===== src/rtl/crc_serial_gen.sv =====
// +--------------------------------------------------------------------------+
// | crc_serial_gen : serial Galois-LFSR CRC generator, LSB-first streamed out  |
// | Revision 1.0                                                               |
// +--------------------------------------------------------------------------+
`default_nettype none

module crc_serial_gen #(
   parameter int               WIDTH   = 8,
   parameter logic [WIDTH-1:0] POLY    = 8'hC4,
   parameter logic [WIDTH-1:0] SEED    = 8'hFF,
   parameter logic [WIDTH-1:0] XOR_OUT = 8'h00
) (
   input  logic CLK,
   input  logic RST,
   input  logic CLEAR,
   input  logic DATA,
   input  logic ACTIVE,
   input  logic READY,
   output logic CRC,
   output logic Valid,
   output logic DONE,
   output logic OVERRUN
);

   localparam int               CNT_W    = $clog2(WIDTH + 1);
   localparam logic [CNT_W-1:0] CNT_LAST = CNT_W'(WIDTH);
   localparam logic [CNT_W-1:0] CNT_ONE  = CNT_W'(1);

   typedef enum logic [1:0] {
      ST_IDLE  = 2'd0,
      ST_ACCUM = 2'd1,
      ST_SHIFT = 2'd2
   } state_t;

   state_t           state_q, state_d;
   logic [WIDTH-1:0] lfsr_q, lfsr_d;
   logic [WIDTH-1:0] sr_q, sr_d;
   logic [CNT_W-1:0] cnt_q, cnt_d;
   logic             crc_q, crc_d;
   logic             valid_q, valid_d;
   logic             done_q, done_d;
   logic             overrun_q, overrun_d;

   logic [WIDTH-1:0] lfsr_next;
   logic [WIDTH-1:0] final_crc;

   // Right-shift Galois step: feedback enters every tap and the top bit.
   function automatic logic [WIDTH-1:0] lfsr_step(input logic [WIDTH-1:0] cur,
                                                  input logic             din);
      logic             fb;
      logic [WIDTH-1:0] nxt;
      nxt = '0;
      fb  = cur[0] ^ din;
      for (int i = 0; i < WIDTH - 1; i++) begin
         nxt[i] = cur[i+1] ^ (POLY[i] & fb);
      end
      nxt[WIDTH-1] = fb;
      return nxt;
   endfunction

   assign lfsr_next = lfsr_step(lfsr_q, DATA);
   assign final_crc = lfsr_q ^ XOR_OUT;

   always_comb begin
      state_d   = state_q;
      lfsr_d    = lfsr_q;
      sr_d      = sr_q;
      cnt_d     = cnt_q;
      crc_d     = crc_q;
      valid_d   = valid_q;
      done_d    = 1'b0;
      overrun_d = overrun_q;

      if (CLEAR) begin
         state_d   = ST_IDLE;
         lfsr_d    = SEED;
         sr_d      = '0;
         cnt_d     = '0;
         crc_d     = 1'b0;
         valid_d   = 1'b0;
         overrun_d = 1'b0;
      end else begin
         case (state_q)
            ST_IDLE: begin
               if (ACTIVE) begin
                  lfsr_d  = lfsr_next;
                  state_d = ST_ACCUM;
               end
            end
            ST_ACCUM: begin
               if (ACTIVE) begin
                  lfsr_d = lfsr_next;
               end else begin
                  crc_d   = final_crc[0];
                  sr_d    = final_crc >> 1;
                  cnt_d   = CNT_ONE;
                  valid_d = 1'b1;
                  state_d = ST_SHIFT;
               end
            end
            ST_SHIFT: begin
               // Message bits arriving while the result drains are dropped.
               if (ACTIVE) begin
                  overrun_d = 1'b1;
               end
               if (READY) begin
                  if (cnt_q < CNT_LAST) begin
                     crc_d = sr_q[0];
                     sr_d  = sr_q >> 1;
                     cnt_d = cnt_q + CNT_ONE;
                  end else begin
                     crc_d   = 1'b0;
                     valid_d = 1'b0;
                     done_d  = 1'b1;
                     cnt_d   = '0;
                     lfsr_d  = SEED;
                     state_d = ST_IDLE;
                  end
               end
            end
            default: begin
               state_d = ST_IDLE;
            end
         endcase
      end
   end

   always_ff @(posedge CLK) begin
      if (!RST) begin
         state_q   <= ST_IDLE;
         lfsr_q    <= SEED;
         sr_q      <= '0;
         cnt_q     <= '0;
         crc_q     <= 1'b0;
         valid_q   <= 1'b0;
         done_q    <= 1'b0;
         overrun_q <= 1'b0;
      end else begin
         state_q   <= state_d;
         lfsr_q    <= lfsr_d;
         sr_q      <= sr_d;
         cnt_q     <= cnt_d;
         crc_q     <= crc_d;
         valid_q   <= valid_d;
         done_q    <= done_d;
         overrun_q <= overrun_d;
      end
   end

   assign CRC     = crc_q;
   assign Valid   = valid_q;
   assign DONE    = done_q;
   assign OVERRUN = overrun_q;

endmodule

`default_nettype wire

===== config.mk =====
export PLATFORM = ihp-sg13g2
export DESIGN_NAME = crc_serial_gen
export DESIGN_NICKNAME = d
export VERILOG_FILES = /design/src/rtl/crc_serial_gen.sv
export SDC_FILE = /design/constraint.sdc
export NUM_CORES = 1
export LEC_CHECK = 0
export BUFFER_PORTS_ARGS = -buffer_cell sg13g2_buf_4
export CELL_PAD_IN_SITES_DETAIL_PLACEMENT = 1
export CELL_PAD_IN_SITES_GLOBAL_PLACEMENT = 1
export CORE_UTILIZATION = 35
export CTS_CLUSTER_SIZE = 8
export DETAILED_ROUTE_END_ITERATION = 8
export PLACE_DENSITY_LB_ADDON = 0.1
export SLEW_MARGIN = 25
export SYNTH_ARGS = -nofsm -noshare
export SYNTH_HDL_FRONTEND = slang
export SYNTH_SLANG_ARGS = --single-unit

===== constraint.sdc =====
create_clock -name CLK -period 2.33 [get_ports CLK]
set_input_delay 0.3495 -clock CLK [delete_from_list [all_inputs] [get_ports CLK]]
set_output_delay 0.3495 -clock CLK [all_outputs]
set_load 0.01 [all_outputs]

===== ihp-sg13g2_excerpts/config.mk =====
# Excerpt of ihp-sg13g2/config.mk
# The design's config.mk overrides what is set with ?=.
export DONT_USE_CELLS += \
sg13g2_lgcp_1 \
sg13g2_sighold \
sg13g2_slgcp_1 \
sg13g2_dfrbp_2
export IO_PLACER_V ?= Metal2
export IO_PLACER_H ?= Metal3
export CORE_MARGIN ?= 17.5
export PLACE_DENSITY ?= 0.65
export MIN_ROUTING_LAYER    ?= Metal2
export MAX_ROUTING_LAYER    ?= Metal5

===== ihp-sg13g2_excerpts/tech.lef =====
# Excerpt of ihp-sg13g2/lef/sg13g2_tech.lef
LAYER Metal2
  TYPE ROUTING ;
  DIRECTION VERTICAL ;
  PITCH 0.48 ;
  WIDTH 0.20 ;
END Metal2
LAYER Metal3
  TYPE ROUTING ;
  DIRECTION HORIZONTAL ;
  PITCH 0.42 ;
  WIDTH 0.20 ;
END Metal3
LAYER Metal4
  TYPE ROUTING ;
  DIRECTION VERTICAL ;
  PITCH 0.48 ;
  WIDTH 0.20 ;
END Metal4
LAYER Metal5
  TYPE ROUTING ;
  DIRECTION HORIZONTAL ;
  PITCH 0.42 ;
  WIDTH 0.20 ;
END Metal5
# Excerpt of ihp-sg13g2/lef/sg13g2_stdcell.lef
SITE CoreSite
  CLASS CORE ;
  SIZE 0.48 BY 3.78 ;
END CoreSite

===== ihp-sg13g2_excerpts/setRC.tcl =====
# Excerpt of ihp-sg13g2/setRC.tcl
# Resistance in kohm and capacitance in pF, per um of wire. Final timing uses extracted values instead.
set_layer_rc -layer Metal2 -resistance 2.53519E-03 -capacitance 1.69121E-04
set_layer_rc -layer Metal3 -resistance 1.54329E-03 -capacitance 1.82832E-04
set_layer_rc -layer Metal4 -resistance 6.31424E-04 -capacitance 1.66454E-04
set_layer_rc -layer Metal5 -resistance 6.84051E-04 -capacitance 8.57431E-05
set_wire_rc -signal -resistance 2.07259E-03 -capacitance 1.73072E-04
set_wire_rc -clock -resistance 2.48603E-03 -capacitance 1.44812E-04

===== ihp-sg13g2_excerpts/cells.lib =====
/* Parts of the Liberty data used for synthesis and timing (excerpt, values as in the source). It
   holds, for a selection of cell families, the type with the most total area after synthesis (run
   1). It also covers part of the worst setup path after layout (run 1). Delay tables are given for
   some arcs of that path, cut to the rows and columns near its slews and loads. Where several
   tables fit an arc's edges, the slowest sets its delay; tables that set no delay on this path are
   left out. The other tables are samples, cut to their first index points. Other cells, attributes
   and tables are omitted. */
/* ihp-sg13g2/lib/sg13g2_stdcell_typ_1p20V_25C.lib */
library (sg13g2_stdcell_typ_1p20V_25C) {
  delay_model : table_lookup;
  capacitive_load_unit (1,pf);
  leakage_power_unit : "1pW";
  time_unit : "1ns";
  voltage_unit : "1V";
  input_threshold_pct_fall : 50;
  input_threshold_pct_rise : 50;
  nom_temperature : 25;
  nom_voltage : 1.2;
  output_threshold_pct_fall : 50;
  output_threshold_pct_rise : 50;
  slew_lower_threshold_pct_fall : 20;
  slew_lower_threshold_pct_rise : 20;
  slew_upper_threshold_pct_fall : 80;
  slew_upper_threshold_pct_rise : 80;
  operating_conditions (sg13g2_stdcell_typ_1p20V_25C) {
    process : 1;
    temperature : 25;
    voltage : 1.2;
  }
  lu_table_template (TIMING_DELAY_7x7ds1) {
    variable_1 : input_net_transition;
    variable_2 : total_output_net_capacitance;
  }
  power_lut_template (passive_POWER_7x1ds1) {
    variable_1 : input_transition_time;
  }
  cell (sg13g2_a21oi_1) {
    area : 9.072;
    cell_leakage_power : 114.477;
    pin (Y) {
      direction : "output";
      function : "!((A1*A2)+B1)";
    }
    pin (A1) {
      direction : "input";
      capacitance : 0.00301392;
    }
    pin (A2) {
      direction : "input";
      capacitance : 0.00304949;
    }
    pin (B1) {
      direction : "input";
      capacitance : 0.00287829;
    }
  }
  cell (sg13g2_buf_1) {
    area : 7.2576;
    pin (X) {
      direction : "output";
      function : "A";
      timing () {
        related_pin : "A";
        timing_sense : positive_unate;
        timing_type : combinational;
        cell_fall (TIMING_DELAY_7x7ds1) {
          index_1 ("0.0186, 0.0966");
          index_2 ("0.001, 0.0234, 0.039, 0.0648");
          values ( \
            "0.0526983, 0.107891, 0.142774, 0.200168", \
            "0.0854813, 0.142136, 0.177085, 0.234525" \
          );
        }
      }
    }
    pin (A) {
      direction : "input";
      capacitance : 0.00226339;
    }
  }
  cell (sg13g2_dfrbpq_1) {
    area : 48.9888;
    cell_leakage_power : 510.516;
    pin (Q) {
      direction : "output";
      function : "IQ";
      timing () {
        related_pin : "CLK";
        timing_sense : non_unate;
        timing_type : rising_edge;
        cell_fall (TIMING_DELAY_7x7ds1) {
          index_1 ("0.0186, 0.0966, 0.174");
          index_2 ("0.001, 0.0234");
          values ( \
            "0.154285, 0.209118", \
            "0.191894, 0.246853", \
            "0.217177, 0.272107" \
          );
        }
      }
    }
    pin (CLK) {
      direction : "input";
      capacitance : 0.00276968;
      internal_power () {
        rise_power (passive_POWER_7x1ds1) {
          index_1 ("0.0186, 0.0966");
          values ( \
            "0.0110468, 0.0106605" \
          );
        }
      }
    }
    pin (D) {
      direction : "input";
      capacitance : 0.00141962;
    }
    pin (RESET_B) {
      direction : "input";
      capacitance : 0.00508666;
    }
    ff (IQ,IQN) {
      clear : "RESET_B'";
      clocked_on : "CLK";
      next_state : "D";
    }
  }
  cell (sg13g2_nand2b_1) {
    area : 9.072;
    pin (Y) {
      direction : "output";
      function : "!(!A_N*B)";
      timing () {
        related_pin : "A_N";
        timing_sense : positive_unate;
        timing_type : combinational;
        cell_fall (TIMING_DELAY_7x7ds1) {
          index_1 ("0.0966, 0.174");
          index_2 ("0.0234, 0.039");
          values ( \
            "0.191487, 0.25572", \
            "0.211766, 0.276001" \
          );
        }
      }
    }
    pin (A_N) {
      direction : "input";
      capacitance : 0.00224218;
    }
    pin (B) {
      direction : "input";
      capacitance : 0.00302537;
    }
  }
  cell (sg13g2_nor2_1) {
    area : 7.2576;
    pin (Y) {
      direction : "output";
      function : "!(A+B)";
      timing () {
        related_pin : "B";
        timing_sense : negative_unate;
        timing_type : combinational;
        cell_fall (TIMING_DELAY_7x7ds1) {
          index_1 ("0.174, 0.3294");
          index_2 ("0.001, 0.0234, 0.039");
          values ( \
            "0.0545436, 0.154157, 0.198188", \
            "0.0688692, 0.205559, 0.262306" \
          );
        }
      }
    }
    pin (A) {
      direction : "input";
      capacitance : 0.00304068;
    }
    pin (B) {
      direction : "input";
      capacitance : 0.00291906;
    }
  }
  cell (sg13g2_o21ai_1) {
    area : 9.072;
    cell_leakage_power : 126.64;
    pin (Y) {
      direction : "output";
      function : "!((A1+A2)*B1)";
      timing () {
        related_pin : "A1";
        timing_sense : negative_unate;
        timing_type : combinational;
        cell_rise (TIMING_DELAY_7x7ds1) {
          index_1 ("0.0186, 0.0966");
          index_2 ("0.001, 0.0234");
          values ( \
            "0.0668415, 0.223627", \
            "0.0953483, 0.256032" \
          );
        }
      }
      timing () {
        related_pin : "B1";
        timing_sense : negative_unate;
        timing_type : combinational;
        when : "(!A1 * A2)";
        cell_rise (TIMING_DELAY_7x7ds1) {
          index_1 ("0.0966, 0.174, 0.3294");
          index_2 ("0.001, 0.0234, 0.039");
          values ( \
            "0.049992, 0.147256, 0.200681", \
            "0.0625123, 0.18345, 0.241251", \
            "0.0802571, 0.241576, 0.311932" \
          );
        }
      }
    }
    pin (A1) {
      direction : "input";
      capacitance : 0.00337155;
    }
    pin (A2) {
      direction : "input";
      capacitance : 0.0033406;
    }
    pin (B1) {
      direction : "input";
      capacitance : 0.00320963;
    }
  }
}

## Yosys cells after proc, flatten, opt, wreduce, memory -nomap -nowiden

Index checks and enable logic that the tools add are counted.

- Flip-flop bits (word level): 26
- Logic and storage cells: 62
- Input port bits: 6
- Output and inout bits: 4

- Bitwise gates (word level): 6
- Multiplexer cells: 26
- Eq/ne operators: 8
- Add/subtract/negate cells: 1
- Order comparisons: 1
- Reductions and logical operators: 12

Operators with widths:

| operator | number |
|---|---|
| 2-to-1 mux 8 bit | 6 |
| case mux 8 bit (2 select lines) | 2 |
| AND reduction 4 bit | 4 |
| 2-to-1 mux 4 bit | 3 |
| inequality test 2 bit, second input constant | 5 |
| 2-to-1 mux 2 bit | 4 |
| case mux 4 bit (2 select lines) | 1 |
| 2-to-1 mux 1 bit | 7 |
| case mux 2 bit (3 select lines) | 1 |
| adder 4 x 1 -> 4 bit, second input constant | 1 |
| less-than comparator 4 bit, second input constant | 1 |
| case mux 1 bit (2 select lines) | 2 |
| nonzero test 2 bit | 2 |
| OR reduction 2 bit | 2 |
| OR reduction 4 bit | 1 |
| inverter 1 bit | 3 |
| AND reduction 3 bit | 1 |
| XOR 1 bit | 3 |
| equality test 2 x 1 -> 1 bit, second input constant | 1 |
| equality test 2 bit, second input constant | 1 |
| zero test 2 bit | 1 |
| inequality test 2 x 1 -> 1 bit, second input constant | 1 |
| AND reduction 2 bit | 1 |

## Longest topological paths before layout

Gate-level depths: netlist (run 1).

- Depth in word-level cells: 4
- Gate-level depth with buffers: 6
- Gate-level depth less buffers: 4

## Worst setup path after synthesis (run 1)

No wires, ideal clock.

- Kind: input to register
- From: input port ACTIVE
- To: register cnt_q[3]
- Arrival: 859 ps
- Stages on the path: 4
- Required time: 2206 ps
- Setup slack: 1347 ps
- Buffers on the path: 0
- Path through: nor2_2 > a22oi_1 > or4_1 > a21oi_2

- Longest elaborated chain between the ends: 2

Ends and longest elaborated chain:

| what | RTL line | text |
|---|---|---|
| start: declaration | 17 | `input logic ACTIVE,` |
| inequality test 2 bit (no source line) | - |  |
| AND reduction 3 bit (no source line) | - |  |
| end signal: assignment | 142 | `cnt_q <= cnt_d;` |
| end: declaration | 38 | `logic [CNT_W-1:0] cnt_q, cnt_d;` |

Every way passes these cells.
A chain may end at the register's enable or synchronous reset.

## Final worst setup path (run 1)

- From: register state_q[1]
- To: register lfsr_q[7], in the netlist final_crc[7]

- Longest elaborated chain between the ends: 4
- Elaborated cells on any way between the ends: 10
- Those cells by class: eq/ne: 5; mux: 1; reduce/logical: 4

Ends and longest elaborated chain:

| what | RTL line | text |
|---|---|---|
| start: declaration | 35 | `state_t state_q, state_d;` |
| start signal: assignment | 139 | `state_q <= state_d;` |
| equality test 2 x 1 -> 1 bit or zero test 2 bit (tied branches) | 83 | `case (state_q)` |
| OR reduction 2 bit (no source line) | - |  |
| inequality test 2 x 1 -> 1 bit (no source line) or nonzero test 2 bit (tied branches) | - |  |
| AND reduction 4 bit (no source line) | - |  |
| end signal: assignment | 140 | `lfsr_q <= lfsr_d;` |
| end: declaration | 36 | `logic [WIDTH-1:0] lfsr_q, lfsr_d;` |

Parallel ways exist; a longest one is shown, timed or not.

## Cells and area after synthesis (run 1), for the excerpt's cell types

Cells by type:

| cell | number | area (um^2) |
|---|---|---|
| dfrbpq_1 | 25 | 1224.7 |
| a21oi_1 | 14 | 127.0 |
| o21ai_1 | 13 | 117.9 |
| nor2_1 | 12 | 87.1 |
| nand2b_1 | 8 | 72.6 |
| buf_1 | 2 | 14.5 |
| types not in the excerpt (20) | 56 | 589.5 |
| all cells | 130 | 2233.3 |

## Cell delays on the worst setup path of the routed design (run 1)

Extracted parasitics: loads include the wires, and delays are computed at the effective capacitance, not at the whole load.

- Kind: register to register
- Clock arrival at the launching flip-flop: 0.1968 ns

Arc by arc:

| cell | arc | transitions | input wire delay (ns) | slew at the input (ns) | fanout | load capacitance (pF) | cell delay (ns) |
|---|---|---|---|---|---|---|---|
| dfrbpq_1 | CLK->Q | rise->fall | 0.0000 | 0.0495 | 4 | 0.0201 | 0.2158 |
| buf_1 | A->X | fall->fall | 0.0002 | 0.0693 | 8 | 0.0380 | 0.1622 |
| nand2b_1 | A_N->Y | fall->fall | 0.0001 | 0.1229 | 8 | 0.0351 | 0.2464 |
| o21ai_1 | B1->Y | fall->rise | 0.0001 | 0.2073 | 6 | 0.0293 | 0.2185 |
| nor2_1 | B->Y | rise->fall | 0.0002 | 0.3164 | 1 | 0.0040 | 0.0856 |
| o21ai_1 | A1->Y | fall->rise | 0.0000 | 0.0658 | 1 | 0.0054 | 0.1154 |

- Arrival: 1.2414 ns
- Required time: 2.3952 ns
- Setup slack: 1.1537 ns

==> results of run 1 <==
synth_stat cells:
library cell | number | area share
dfrbpq_1 | 25 | 0.55
a21oi_1 | 14 | 0.057
o21ai_1 | 13 | 0.053
nand2_1 | 12 | 0.039
nor2_1 | 12 | 0.039
nor3_1 | 9 | 0.037
nand2b_1 | 8 | 0.032
mux2_1 | 6 | 0.049
a22oi_1 | 5 | 0.024
inv_1 | 4 | 0.0097
nand4_1 | 3 | 0.015
buf_1 | 2 | 0.0065
buf_2 | 2 | 0.0081
nor2b_1 | 2 | 0.0081
xnor2_1 | 2 | 0.013
a21o_1 | 1 | 0.0057
a21oi_2 | 1 | 0.0065
and2_1 | 1 | 0.0041
buf_4 | 1 | 0.0065
nand2b_2 | 1 | 0.0065
nand3b_1 | 1 | 0.0057
nor2_2 | 1 | 0.0049
nor2b_2 | 1 | 0.0057
or4_1 | 1 | 0.0065
tiehi | 1 | 0.0032
xor2_1 | 1 | 0.0065
final cells by class:
class	instances	area (µm²)	share of cell area
multi-input cells	95	933	0.356
clock inverters	3	16.3	0.00624
clock buffers	5	72.6	0.0277
inverters	4	21.8	0.00832
repair buffers	14	167	0.0638
flip-flops and latches	25	1220	0.468
tie cells	25	181	0.0693
power by group:
group | switching, µW | internal [µW]
Sequential | 2.90 | 566
Clock | 98.3 | 83.3
Combinational | 21.6 | 13.5
Total | 123 | 663
worst max-delay path by stage:
stage / slack [ps] / to / from / cells past startpoint
2_1_floorplan: 1350 / cnt_q[3] / ACTIVE / 4
3_3_place_gp: 1050 / sr_q[3] / READY / 6
3_5_place_dp: 1040 / sr_q[3] / READY / 6
4_1_cts: 1160 / sr_q[3] / state_q[1] / 5
5_1_grt: 1010 / final_crc[3] / state_q[1] / 5
6_report: 1150 / final_crc[7] / state_q[1] / 5
flip-flops by register name, indices dropped and copies added, names as in the netlist:
name	flops
cnt_q	4
state_q	2
final_crc	8
DONE	1
CRC	1
OVERRUN	1
sr_q	7
Valid	1
kinds of logic (layout without fill, tap and decap cells):
logic type,after synthesis,in the layout,synth area share
AND/OR/NAND/NOR,52,52,0.203
AO/OA/AOI/OAI,34,34,0.146
flip-flops,25,25,0.548
buffers and inverters,9,26,0.0309
multiplexers,6,6,0.0487
XOR/XNOR,3,3,0.0195
other,1,25,0.00325
stage by stage:
step / worst slack (ps) / utilization / hold WS, ps / total power [µW] / instance area (µm²)
2_1_floorplan: 1350 / - / 273 / 600 / 2410
3_3_place_gp: 1050 / 0.422 / 290 / 612 / 2530
3_5_place_dp: 1040 / 0.422 / 279 / 612 / 2530
4_1_cts: 1160 / 0.437 / 294 / 794 / 2620
5_1_grt: 1010 / 0.437 / 309 / 816 / 2620
6_report: 1150 / 0.437 / 289 / 786 / 2620
tightest hold or removal path, cell delays in order, from the launching register on:
cell,delay (ps)
dfrbpq_1,180
a21oi_1,40
nor2_1,30
metal layers:
metal | global-route usage | wire (µm) | vias up
Metal1 | - | - | 526
Metal2 | 0.104 | 1930 | 414
Metal3 | 0.0759 | 1710 | 6
Metal4 | 0 | 15 | 0
Metal5 | 0 | 0 | -
==> impl_results.md, run 1 <==
* Outcome: finished, final reports clean
* Diode count at 0
* Area grow syn2layout at 17.1%
* Grt total ovfl at 0
* Peak supply drop at roughly 1100 µV
* Final GP Congestion at 0.466
* Die Y-Extent at about 110 µm
* Layout Skew at 3.05 ps
* Chip width at 115 µm
* Number of placed cells counting well taps at 163
* Final Hold Fails at 0
* Slew Limit Headroom at 0.869
* R2r worst-path depth at 5
* RSZ-0062 raised after global routing: false
* Largest net degree at the start of global routing at 9
* Worst path bufs/invs at 1
* Hold Path Stages at 2
* Synth Instances at 130
* Slew Viols, Final at 0
* Required @ worst endpoint at 2400 ps
* Minimum clock period at approximately 1200 ps
* Initial antenna violation count at 0
* Post-CTS sizing at 0
* FP Rows at 20
* Number of max-cap violations at 0
* CTS Hold Bufs at 0
* Hpwl dp at between 2000 and 3000 µm
* Share of layout cells above drive strength 1 at 0.105
* Initial core utilization at 0.373
* Pwr dens at about 300 nW/µm²
* Most frequent CP cell: o21ai_1
* Worst Hold Launch: OVERRUN
* CP delay by family, top: simple AND/OR/NAND/NOR gates
* WL final at 3650 µm
* Hold Crit Class: reg2reg
* CTS tree: built
* Setup TNS at 0 ps
* Fillers at 433
* Die area at 13200 µm²
* Post-route ant nets at 0
* Via Count at 946
* Clock Sinks at 25
* Maximum fanout along the worst path at 8
* Critical-path cell list: buf_1 -> nand2b_1 -> o21ai_1 -> nor2_1 -> o21ai_1
* Reg2reg start: state_q[1]
* CTS Buf Count at 5
* Core ar. at 5990 µm²
* Port bufs at 9
* Routed length per instance at between 20 and 25 µm
* Slew @ Worst Pin at 329 ps
* Finished Layout Cells at 171
* Vias in the first global route at around 1100
* Arr. time, crit path at 1240 ps
* Synth warn at 1
* Clock-pin slew on the worst setup and hold paths at 50 ps
* DRC viols at 0
* Hold Path Sink: OVERRUN
* Clock Latency Late Sink at 200 ps
* Max-fanout violation count at 0
* CP endpoint kind: flop
* Period utilization at 0.505
* Mapped cell area at ~2200 µm²
* Fmax at 0.850 GHz
* Avg Inst Size Synth at approximately 17 µm²
* Flip-flop and latch count after synthesis at 25
* I/O pin count at 10
* Layout Nets at 176
* Tapcell Cnt at 0
* R2r endpoint: final_crc[7]
* R2r setup slk at 1150 ps
* Post-CTS setup buffers at 0
* Htree depth at 2
* Most frequent cells in the layout: dfrbpq_1, tiehi, a21oi_1, buf_4, o21ai_1
* Register area share after synthesis at 0.548
* First-pass GRT wire length at ~6300 µm
* Vias per inst at 5.53
* Crit-path max cell delay at 250 ps
* Critical path's slowest cell: nand2b_1
* 1st-iter DRT viols at 35
* Total track usage at 0.0442
* Final setup fails at 0
* Critical path type: reg2reg
* Leakage Power at roughly 0.2 µW
* CTS Buffer Depth at 2
* Clock Tree Root: buf_4
* Post-synthesis cell type count at 26
* Drt pass-1 iters at 4
* Worst Setup Start Kind: flop
Note: power is estimated with default switching activity, not from simulation.
==> run 2, diff against run 1 <==
ABC_AREA = 1   (was unset)
clock period = 1.1 ns   (was 2.33 ns; I/O delays follow)
==> impl_results.md, run 2 <==
* Pwr dens at 611 nW/µm² (was 300 nW/µm²)
* Die area at 14500 µm² (was 13200 µm²)
* Wl on Metal2 at 2530 µm (was 1930 µm)
* 1st-iter DRT viols at 50 (was 35)
* Worst Setup Start Kind: flop (unchanged)
* I/O pin count at 10 (unchanged)
* Via Count at 1125 (was 946)
* Port bufs at 9 (unchanged)
* Vias per inst at 4.96 (was 5.53)
* Drt pass-1 iters at 4 (unchanged)
* Clock-pin slew on the worst setup and hold paths at 50 ps (about the same)
* Clock Sinks at 25 (unchanged)
* Core ar. at 7070 µm² (was 5990 µm²)
* Worst hold slack at 160 ps (was 289 ps)
* Grt total ovfl at 0 (unchanged)
* Layout Nets at 232 (was 176)
* Most frequent CP cell: nand2_2 (was o21ai_1)
* FP Rows at 22 (was 20)
* Critical path's slowest cell: dfrbpq_2 (was nand2b_1)
* Sw power at 333 µW (was 123 µW)
* Initial core utilization at 0.361 (was 0.373)
* Synth Instances at 179 (was 130)
* Slew Viols, Final at 0 (unchanged)
* Number of max-cap violations at 0 (unchanged)
* Reg power frac at 0.684 (was 0.724)
* Share of layout cells above drive strength 1 at 0.203 (was 0.105)
* WL Metal3 at 1880 µm (was 1710 µm)
* Chip width at 120 µm (was 115 µm)
* Avg Inst Size Synth at 14.3 µm² (was 17.2 µm²)
* Synth top area share at 0.480 (was 0.548)
* Crit path launch: state_q[1] (unchanged)
* Reg area at 1230 µm² (was 1220 µm²)
* Routed length per instance at 19.5 µm (was 21.3 µm)
* Most common cell in the netlist: nand2_1 (was dfrbpq_1)
* Metal3 Use GR at 0.0737 (was 0.0759)
* Period utilization at 0.880 (was 0.505)
* Outcome: finished, final reports clean (unchanged)
* Xor/xnor share of the synthesized area at 0.0114 (was 0.0195)
* P_int at 1490 µW (was 663 µW)
* Post-route ant nets at 0 (unchanged)
* Top post-synthesis cells by count: nand2_1, dfrbpq_1, nor2_1 (was dfrbpq_1, a21oi_1, o21ai_1)
* Critical-path cell list: inv_4 -> nor2_2 -> nand2_2 -> nand2_2 -> nand2_2 -> buf_2 -> nand2_1 -> nand2_1 -> nor2_1 (was buf_1 -> nand2b_1 -> o21ai_1 -> nor2_1 -> o21ai_1)
* Power, Total at 1820 µW (was 786 µW)
* Slew @ Worst Pin at 242 ps (was 329 ps)
* Required @ worst endpoint at 1180 ps (was 2400 ps)
* Finished Layout Cells at 227 (was 171)
* GR Util Metal4 at 0 (unchanged)
* Final Hold Fails at 0 (unchanged)
* First-pass GRT wire length at 7650 µm (was 6300 µm)
* WL final at 4430 µm (was 3650 µm)
* Crit-path max cell delay at 220 ps (was 250 ps)
* CTS tree: built (unchanged)
* DRC viols at 0 (unchanged)
* Multi-input gate area in the final layout at 1160 µm² (was 933 µm²)
* Arr. time, crit path at 1050 ps (was 1240 ps)
* Ys flop type: dfrbpq_1 (unchanged)
* Final setup fails at 0 (unchanged)
* Vias in the first global route at 1300 (was 1073)
* Clock Tree Root: buf_4 (unchanged)
* Diode count at 0 (unchanged)
* Clock Latency Late Sink at 200 ps (about the same)
* Post-CTS setup buffers at 0 (unchanged)
* CTS Buf Count at 5 (unchanged)
* Reg2reg start: state_q[1] (unchanged)
* Combinational share of power at 0.107 (was 0.045)
* Commonest non-fill, non-tap cell in the layout: nand2_1
* Hpwl dp at 3570 µm (was 2760 µm)
* Max reg flops at 8 (unchanged)
* Fillers at 535 (was 433)
* Die Y-Extent at 120 µm (was 115 µm)
* Busiest grt layer: Metal2 (unchanged)
* Worst Hold Launch: ACTIVE (was OVERRUN)
* Design area at 2980 µm² (was 2620 µm²)
* Flip-flop and latch count after synthesis at 25 (unchanged)
* Fmax at 1.03 GHz (was 0.850 GHz)
* Max-fanout violation count at 0 (unchanged)
* Initial antenna violation count at 0 (unchanged)
* Critical path type: reg2reg (unchanged)
* Tapcell Cnt at 0 (unchanged)
* Area grow syn2layout at 16.9% (was 17.1%)
* Synth warn at 1 (unchanged)
* Leakage Power at 0.244 µW (was 0.204 µW)
* Clk network pwr share at 0.209 (was 0.231)
* Register area share after synthesis at 0.480 (was 0.548)
* Layout Skew at 3.28 ps (was 3.05 ps)
* Mapped cell area at 2550 µm² (was 2230 µm²)
* CP endpoint kind: flop (unchanged)
* Largest family of logic cells by synthesized area: simple AND/OR/NAND/NOR gates (unchanged)
* Most frequent cells in the layout: nand2_1, tiehi, dfrbpq_1 (was dfrbpq_1, tiehi, a21oi_1, buf_4, o21ai_1)
* Routed wire length on Metal4 at 11 µm (was 15 µm)
* Switching Fraction at 0.183 (was 0.156)
* Simple logic cell fraction of the synthesized area at 0.371 (was 0.203)
* GR Util Metal2 at 0.122 (was 0.104)
* CTS Buffer Depth at 2 (unchanged)
* Compound-Gate Fraction of Synth Area at 0.0740 (was 0.146)
* Leading area contributor after synthesis: dfrbpq_1 (unchanged)
* Minimum clock period at 968 ps (was 1180 ps)
* CTS Hold Bufs at 0 (unchanged)
* Hold Crit Class: in2reg (was reg2reg)
* Placement Cell Area at 2890 µm² (was 2530 µm²)
* Final GP Congestion at 0.447 (was 0.466)
* Setup TNS at 0 ps (unchanged)
* RSZ-0062 raised after global routing: false (unchanged)
* Largest net degree at the start of global routing at 9 (unchanged)
* Post-synthesis cell type count at 23 (was 26)
* Total track usage at 0.0474 (was 0.0442)
* Multiplexer share of the synthesized area at 0 (was 0.0487)
* Maximum fanout along the worst path at 8 (unchanged)
* Synth area leaders: dfrbpq_1, nand2_1, nor2_1 (was dfrbpq_1, a21oi_1, o21ai_1)
* Number of placed cells counting well taps at 219 (was 163)
* Htree depth at 2 (unchanged)
* Peak supply drop at 4690 µV (was 1080 µV)
* Slew Limit Headroom at 0.903 (was 0.869)
[run 2: through the flow]
stage          setup slack, ps  utilization
6_report                   132        0.422
3_3_place_gp               128        0.409
5_1_grt                   22.9        0.422
2_1_floorplan              233            -
4_1_cts                   83.9        0.421
3_5_place_dp              97.2        0.409
[run 2: cell type report]
type                       instances  area share
sequential                        25       0.412
clock inverter                     3     0.00548
tie                               25      0.0609
clock buffer                       5      0.0243
timing repair buffer              21      0.0761
multi-input combinational        133       0.390
inverter                          15      0.0310
[run 2: power by group through the flow]
stage | Combinational, µW | Clock, µW | Sequential, µW
final | 194 | 380 | 1250
after floorplan | 148 | 0 | 1260
after global placement | 189 | 0 | 1260
after global routing | 222 | 440 | 1250
after CTS | 196 | 399 | 1250
after detailed placement | 195 | 0 | 1260
[run 2: logic make-up after synthesis]
logic type	after synthesis
AOI/OAI and AO/OA	20
xor gates and xnor gates	2
buffers and inverters	20
DFF	25
other	1
and+or+nand+nor	111
[run 2: per-layer routing]
| metal | up-vias | part of all wire |
|---|---|---|
| Metal2 | 476 | 0.57 |
| Metal1 | 647 | - |
| Metal3 | 2 | 0.42 |
| Metal5 | - | 0 |
| Metal4 | 0 | 0.0025 |
[run 2: final timing paths]
| kind | end | slack (ps) | depth (start not counted) |
|---|---|---|---|
| worst max-delay path | sr_q[1] | 130 | 9 |
| worst min register to register | OVERRUN | 300 | 2 |
| worst max register to register | sr_q[1] | 130 | 9 |
| worst min-delay path | state_q[0] | 160 | 3 |
[run 2: what timing repair did]
| action | CTS | global route |
|---|---|---|
| endpoints found under the setup margin | 0 | 8 |
| hold endpoints to repair | 0 | 0 |
| gates resized for setup | 0 | 2 |
[run 2: worst max-delay path, delay by kind of cell, from the launching register on]
kind,cells,cell delay (ps)
AND/OR/NAND/NOR,7,460
flip-flops,1,220
buffers and inverters,2,180
==> run 3, diff against run 2 <==
GPL_ROUTABILITY_DRIVEN = 1   (was unset)
MAX_ROUTING_LAYER = Metal4   (was unset)
==> impl_results.md, run 3 (same netlist as run 2, synthesis figures left out) <==
* Outcome: finished, final reports clean (unchanged)
* Critical path type: reg2reg (unchanged)
* Die Y-Extent at 120 µm (unchanged)
* CTS tree: built (unchanged)
* Layout Skew at 3.35 ps (was 3.28 ps)
* Layout Nets at 232 (unchanged)
* Largest net degree at the start of global routing at 9 (unchanged)
* WL Metal3 at 1870 µm (was 1880 µm)
* Hold Path Stages at 3 (unchanged)
* Core ar. at 7070 µm² (unchanged)
* WL final at 4440 µm (was 4430 µm)
* Tapcell Cnt at 0 (unchanged)
* Fmax at 1.03 GHz (about the same)
* Fillers at 535 (unchanged)
* Slew @ Worst Pin at 240 ps (was 242 ps)
* RSZ-0062 raised after global routing: false (unchanged)
* Total track usage at 0.0659 (was 0.0474)
* 1st-iter DRT viols at 46 (was 50)
* Die area at 14500 µm² (unchanged)
* I/O pin count at 10 (unchanged)
* Wl on Metal2 at 2540 µm (was 2530 µm)
* Max reg flops at 8 (unchanged)
* Grt total ovfl at 0 (unchanged)
* Hpwl dp at 3570 µm (unchanged)
* Top Layer Used: Metal4 (unchanged)
* Worst Hold Launch: ACTIVE (unchanged)
* Reg2reg start: state_q[1] (unchanged)
* Commonest non-fill, non-tap cell in the layout: nand2_1 (unchanged)
* Setup TNS at 0 ps (unchanged)
* Via Count at 1118 (was 1125)
* CP endpoint kind: flop (unchanged)
* Diode count at 0 (unchanged)
* CTS Hold Bufs at 0 (unchanged)
* Period utilization at 0.881 (was 0.880)
* Vias in the first global route at 1309 (was 1300)
* Area grow syn2layout at 16.9% (unchanged)
* Pwr dens at 611 nW/µm² (about the same)
* Worst Setup Start Kind: flop (unchanged)
* Drt pass-1 iters at 4 (unchanged)
* Minimum clock period at 969 ps (was 968 ps)
* Routed wire length on Metal4 at 26 µm (was 11 µm)
* Vias per inst at 4.93 (was 4.96)
* Post-CTS setup buffers at 0 (unchanged)
* Routed length per instance at 19.6 µm (was 19.5 µm)
* Peak supply drop at 4630 µV (was 4690 µV)
* Number of max-cap violations at 0 (unchanged)
* Hold Path Sink: state_q[0] (unchanged)
* Post-route ant nets at 0 (unchanged)
* Most frequent cells in the layout: nand2_1, tiehi, dfrbpq_1 (unchanged)
* Arr. time, crit path at 1040 ps (was 1050 ps)
* Maximum fanout along the worst path at 8 (unchanged)
* Post-route setup slack at 131 ps (was 132 ps)
* Hold Crit Class: in2reg (unchanged)
* Clock Tree Root: buf_4 (unchanged)
* Port bufs at 9 (unchanged)
* Setup WS pre-CTS at 97.2 ps (unchanged)
* FP Rows at 22 (unchanged)
* Final Hold Fails at 0 (unchanged)
* Leakage Power at 0.244 µW (unchanged)
* Max-fanout violation count at 0 (unchanged)
* R2r setup slk at 130 ps (about the same)
* First-pass GRT wire length at 7670 µm (was 7650 µm)
* Clock Latency Late Sink at 200 ps (about the same)
* Required @ worst endpoint at 1180 ps (about the same)
* Clock-pin slew on the worst setup and hold paths at 50 ps (about the same)
* CTS Buffer Depth at 2 (unchanged)
* Slew Limit Headroom at 0.904 (was 0.903)
* Slew Viols, Final at 0 (unchanged)
* Htree depth at 2 (unchanged)
* Final GP Congestion at 0.552 (was 0.447)
* Initial antenna violation count at 0 (unchanged)
* R2r worst-path depth at 9 (unchanged)
* CTS Buf Count at 5 (unchanged)
* DRC viols at 0 (unchanged)
* Initial core utilization at 0.361 (unchanged)
* Share of layout cells above drive strength 1 at 0.203 (unchanged)
* Final setup fails at 0 (unchanged)
* R2r endpoint: sr_q[2] (was sr_q[1])
* Chip width at 120 µm (unchanged)
* Clock Sinks at 25 (unchanged)
-- run 3: cell counts in the layout (fill, tap and decap cells not counted) --
Identical to the previous run, type by type.
-- run 3: worst max-delay path by stage --
stage / startpoint / endpoint / slack, ps / depth (start not counted)
after CTS: state_q[1] / sr_q[2] / 80 / 9
after floorplan: state_q[1] / sr_q[3] / 230 / 9
after global placement: state_q[0] / sr_q[0] / 130 / 8
final: state_q[1] / sr_q[2] / 130 / 9
after detailed placement: state_q[1] / sr_q[2] / 100 / 9
after global routing: state_q[1] / sr_q[6] / 20 / 9
-- run 3: timing repair --
action	4_1_cts	5_1_grt
endpoints found under the hold margin	0	0
endpoints found under the setup margin	0	8
resized for setup	0	2
-- run 3: where the power goes --
| part | switching [µW] | internal (µW) | total, µW |
|---|---|---|---|
| Clock | 203 | 176 | 379 |
| Sequential | 15.6 | 1230 | 1250 |
| Combinational | 114 | 80.9 | 195 |
| Total | 332 | 1490 | 1820 |
-- run 3: routing by layer --
layer   vias up  GRT usage
Metal1      647          -
Metal5        -          -
Metal4        0          0
Metal2      467      0.122
Metal3        4     0.0734
-- run 3: metrics by stage --
step,cell area [µm²],total power [µW],hold WS [ps],instances,util
after CTS,2980,1840,152,227,0.421
after global routing,2980,1910,156,227,0.422
after floorplan,2730,1400,269,203,-
after global placement,2890,1450,292,219,0.409
final,2980,1820,160,227,0.422
after detailed placement,2890,1460,284,219,0.409
-- run 3: area by class of cell --
type | instances | area [µm²] | area share
Sequential cell | 25 | 1230 | 0.412
Multi-Input combinational cell | 133 | 1160 | 0.390
Timing Repair Buffer | 21 | 227 | 0.0761
Tie cell | 25 | 181 | 0.0609
Inverter | 15 | 92.5 | 0.0310
Clock buffer | 5 | 72.6 | 0.0243
Clock inverter | 3 | 16.3 | 0.00548
-- run 3: critical path: stages, from the launching register on --
cell and delay [ps]:
dfrbpq_2 220, inv_4 50, nor2_2 90, nand2_2 100
nand2_2 50, nand2_2 70, buf_2 140, nand2_1 50
nand2_1 50, nor2_1 50
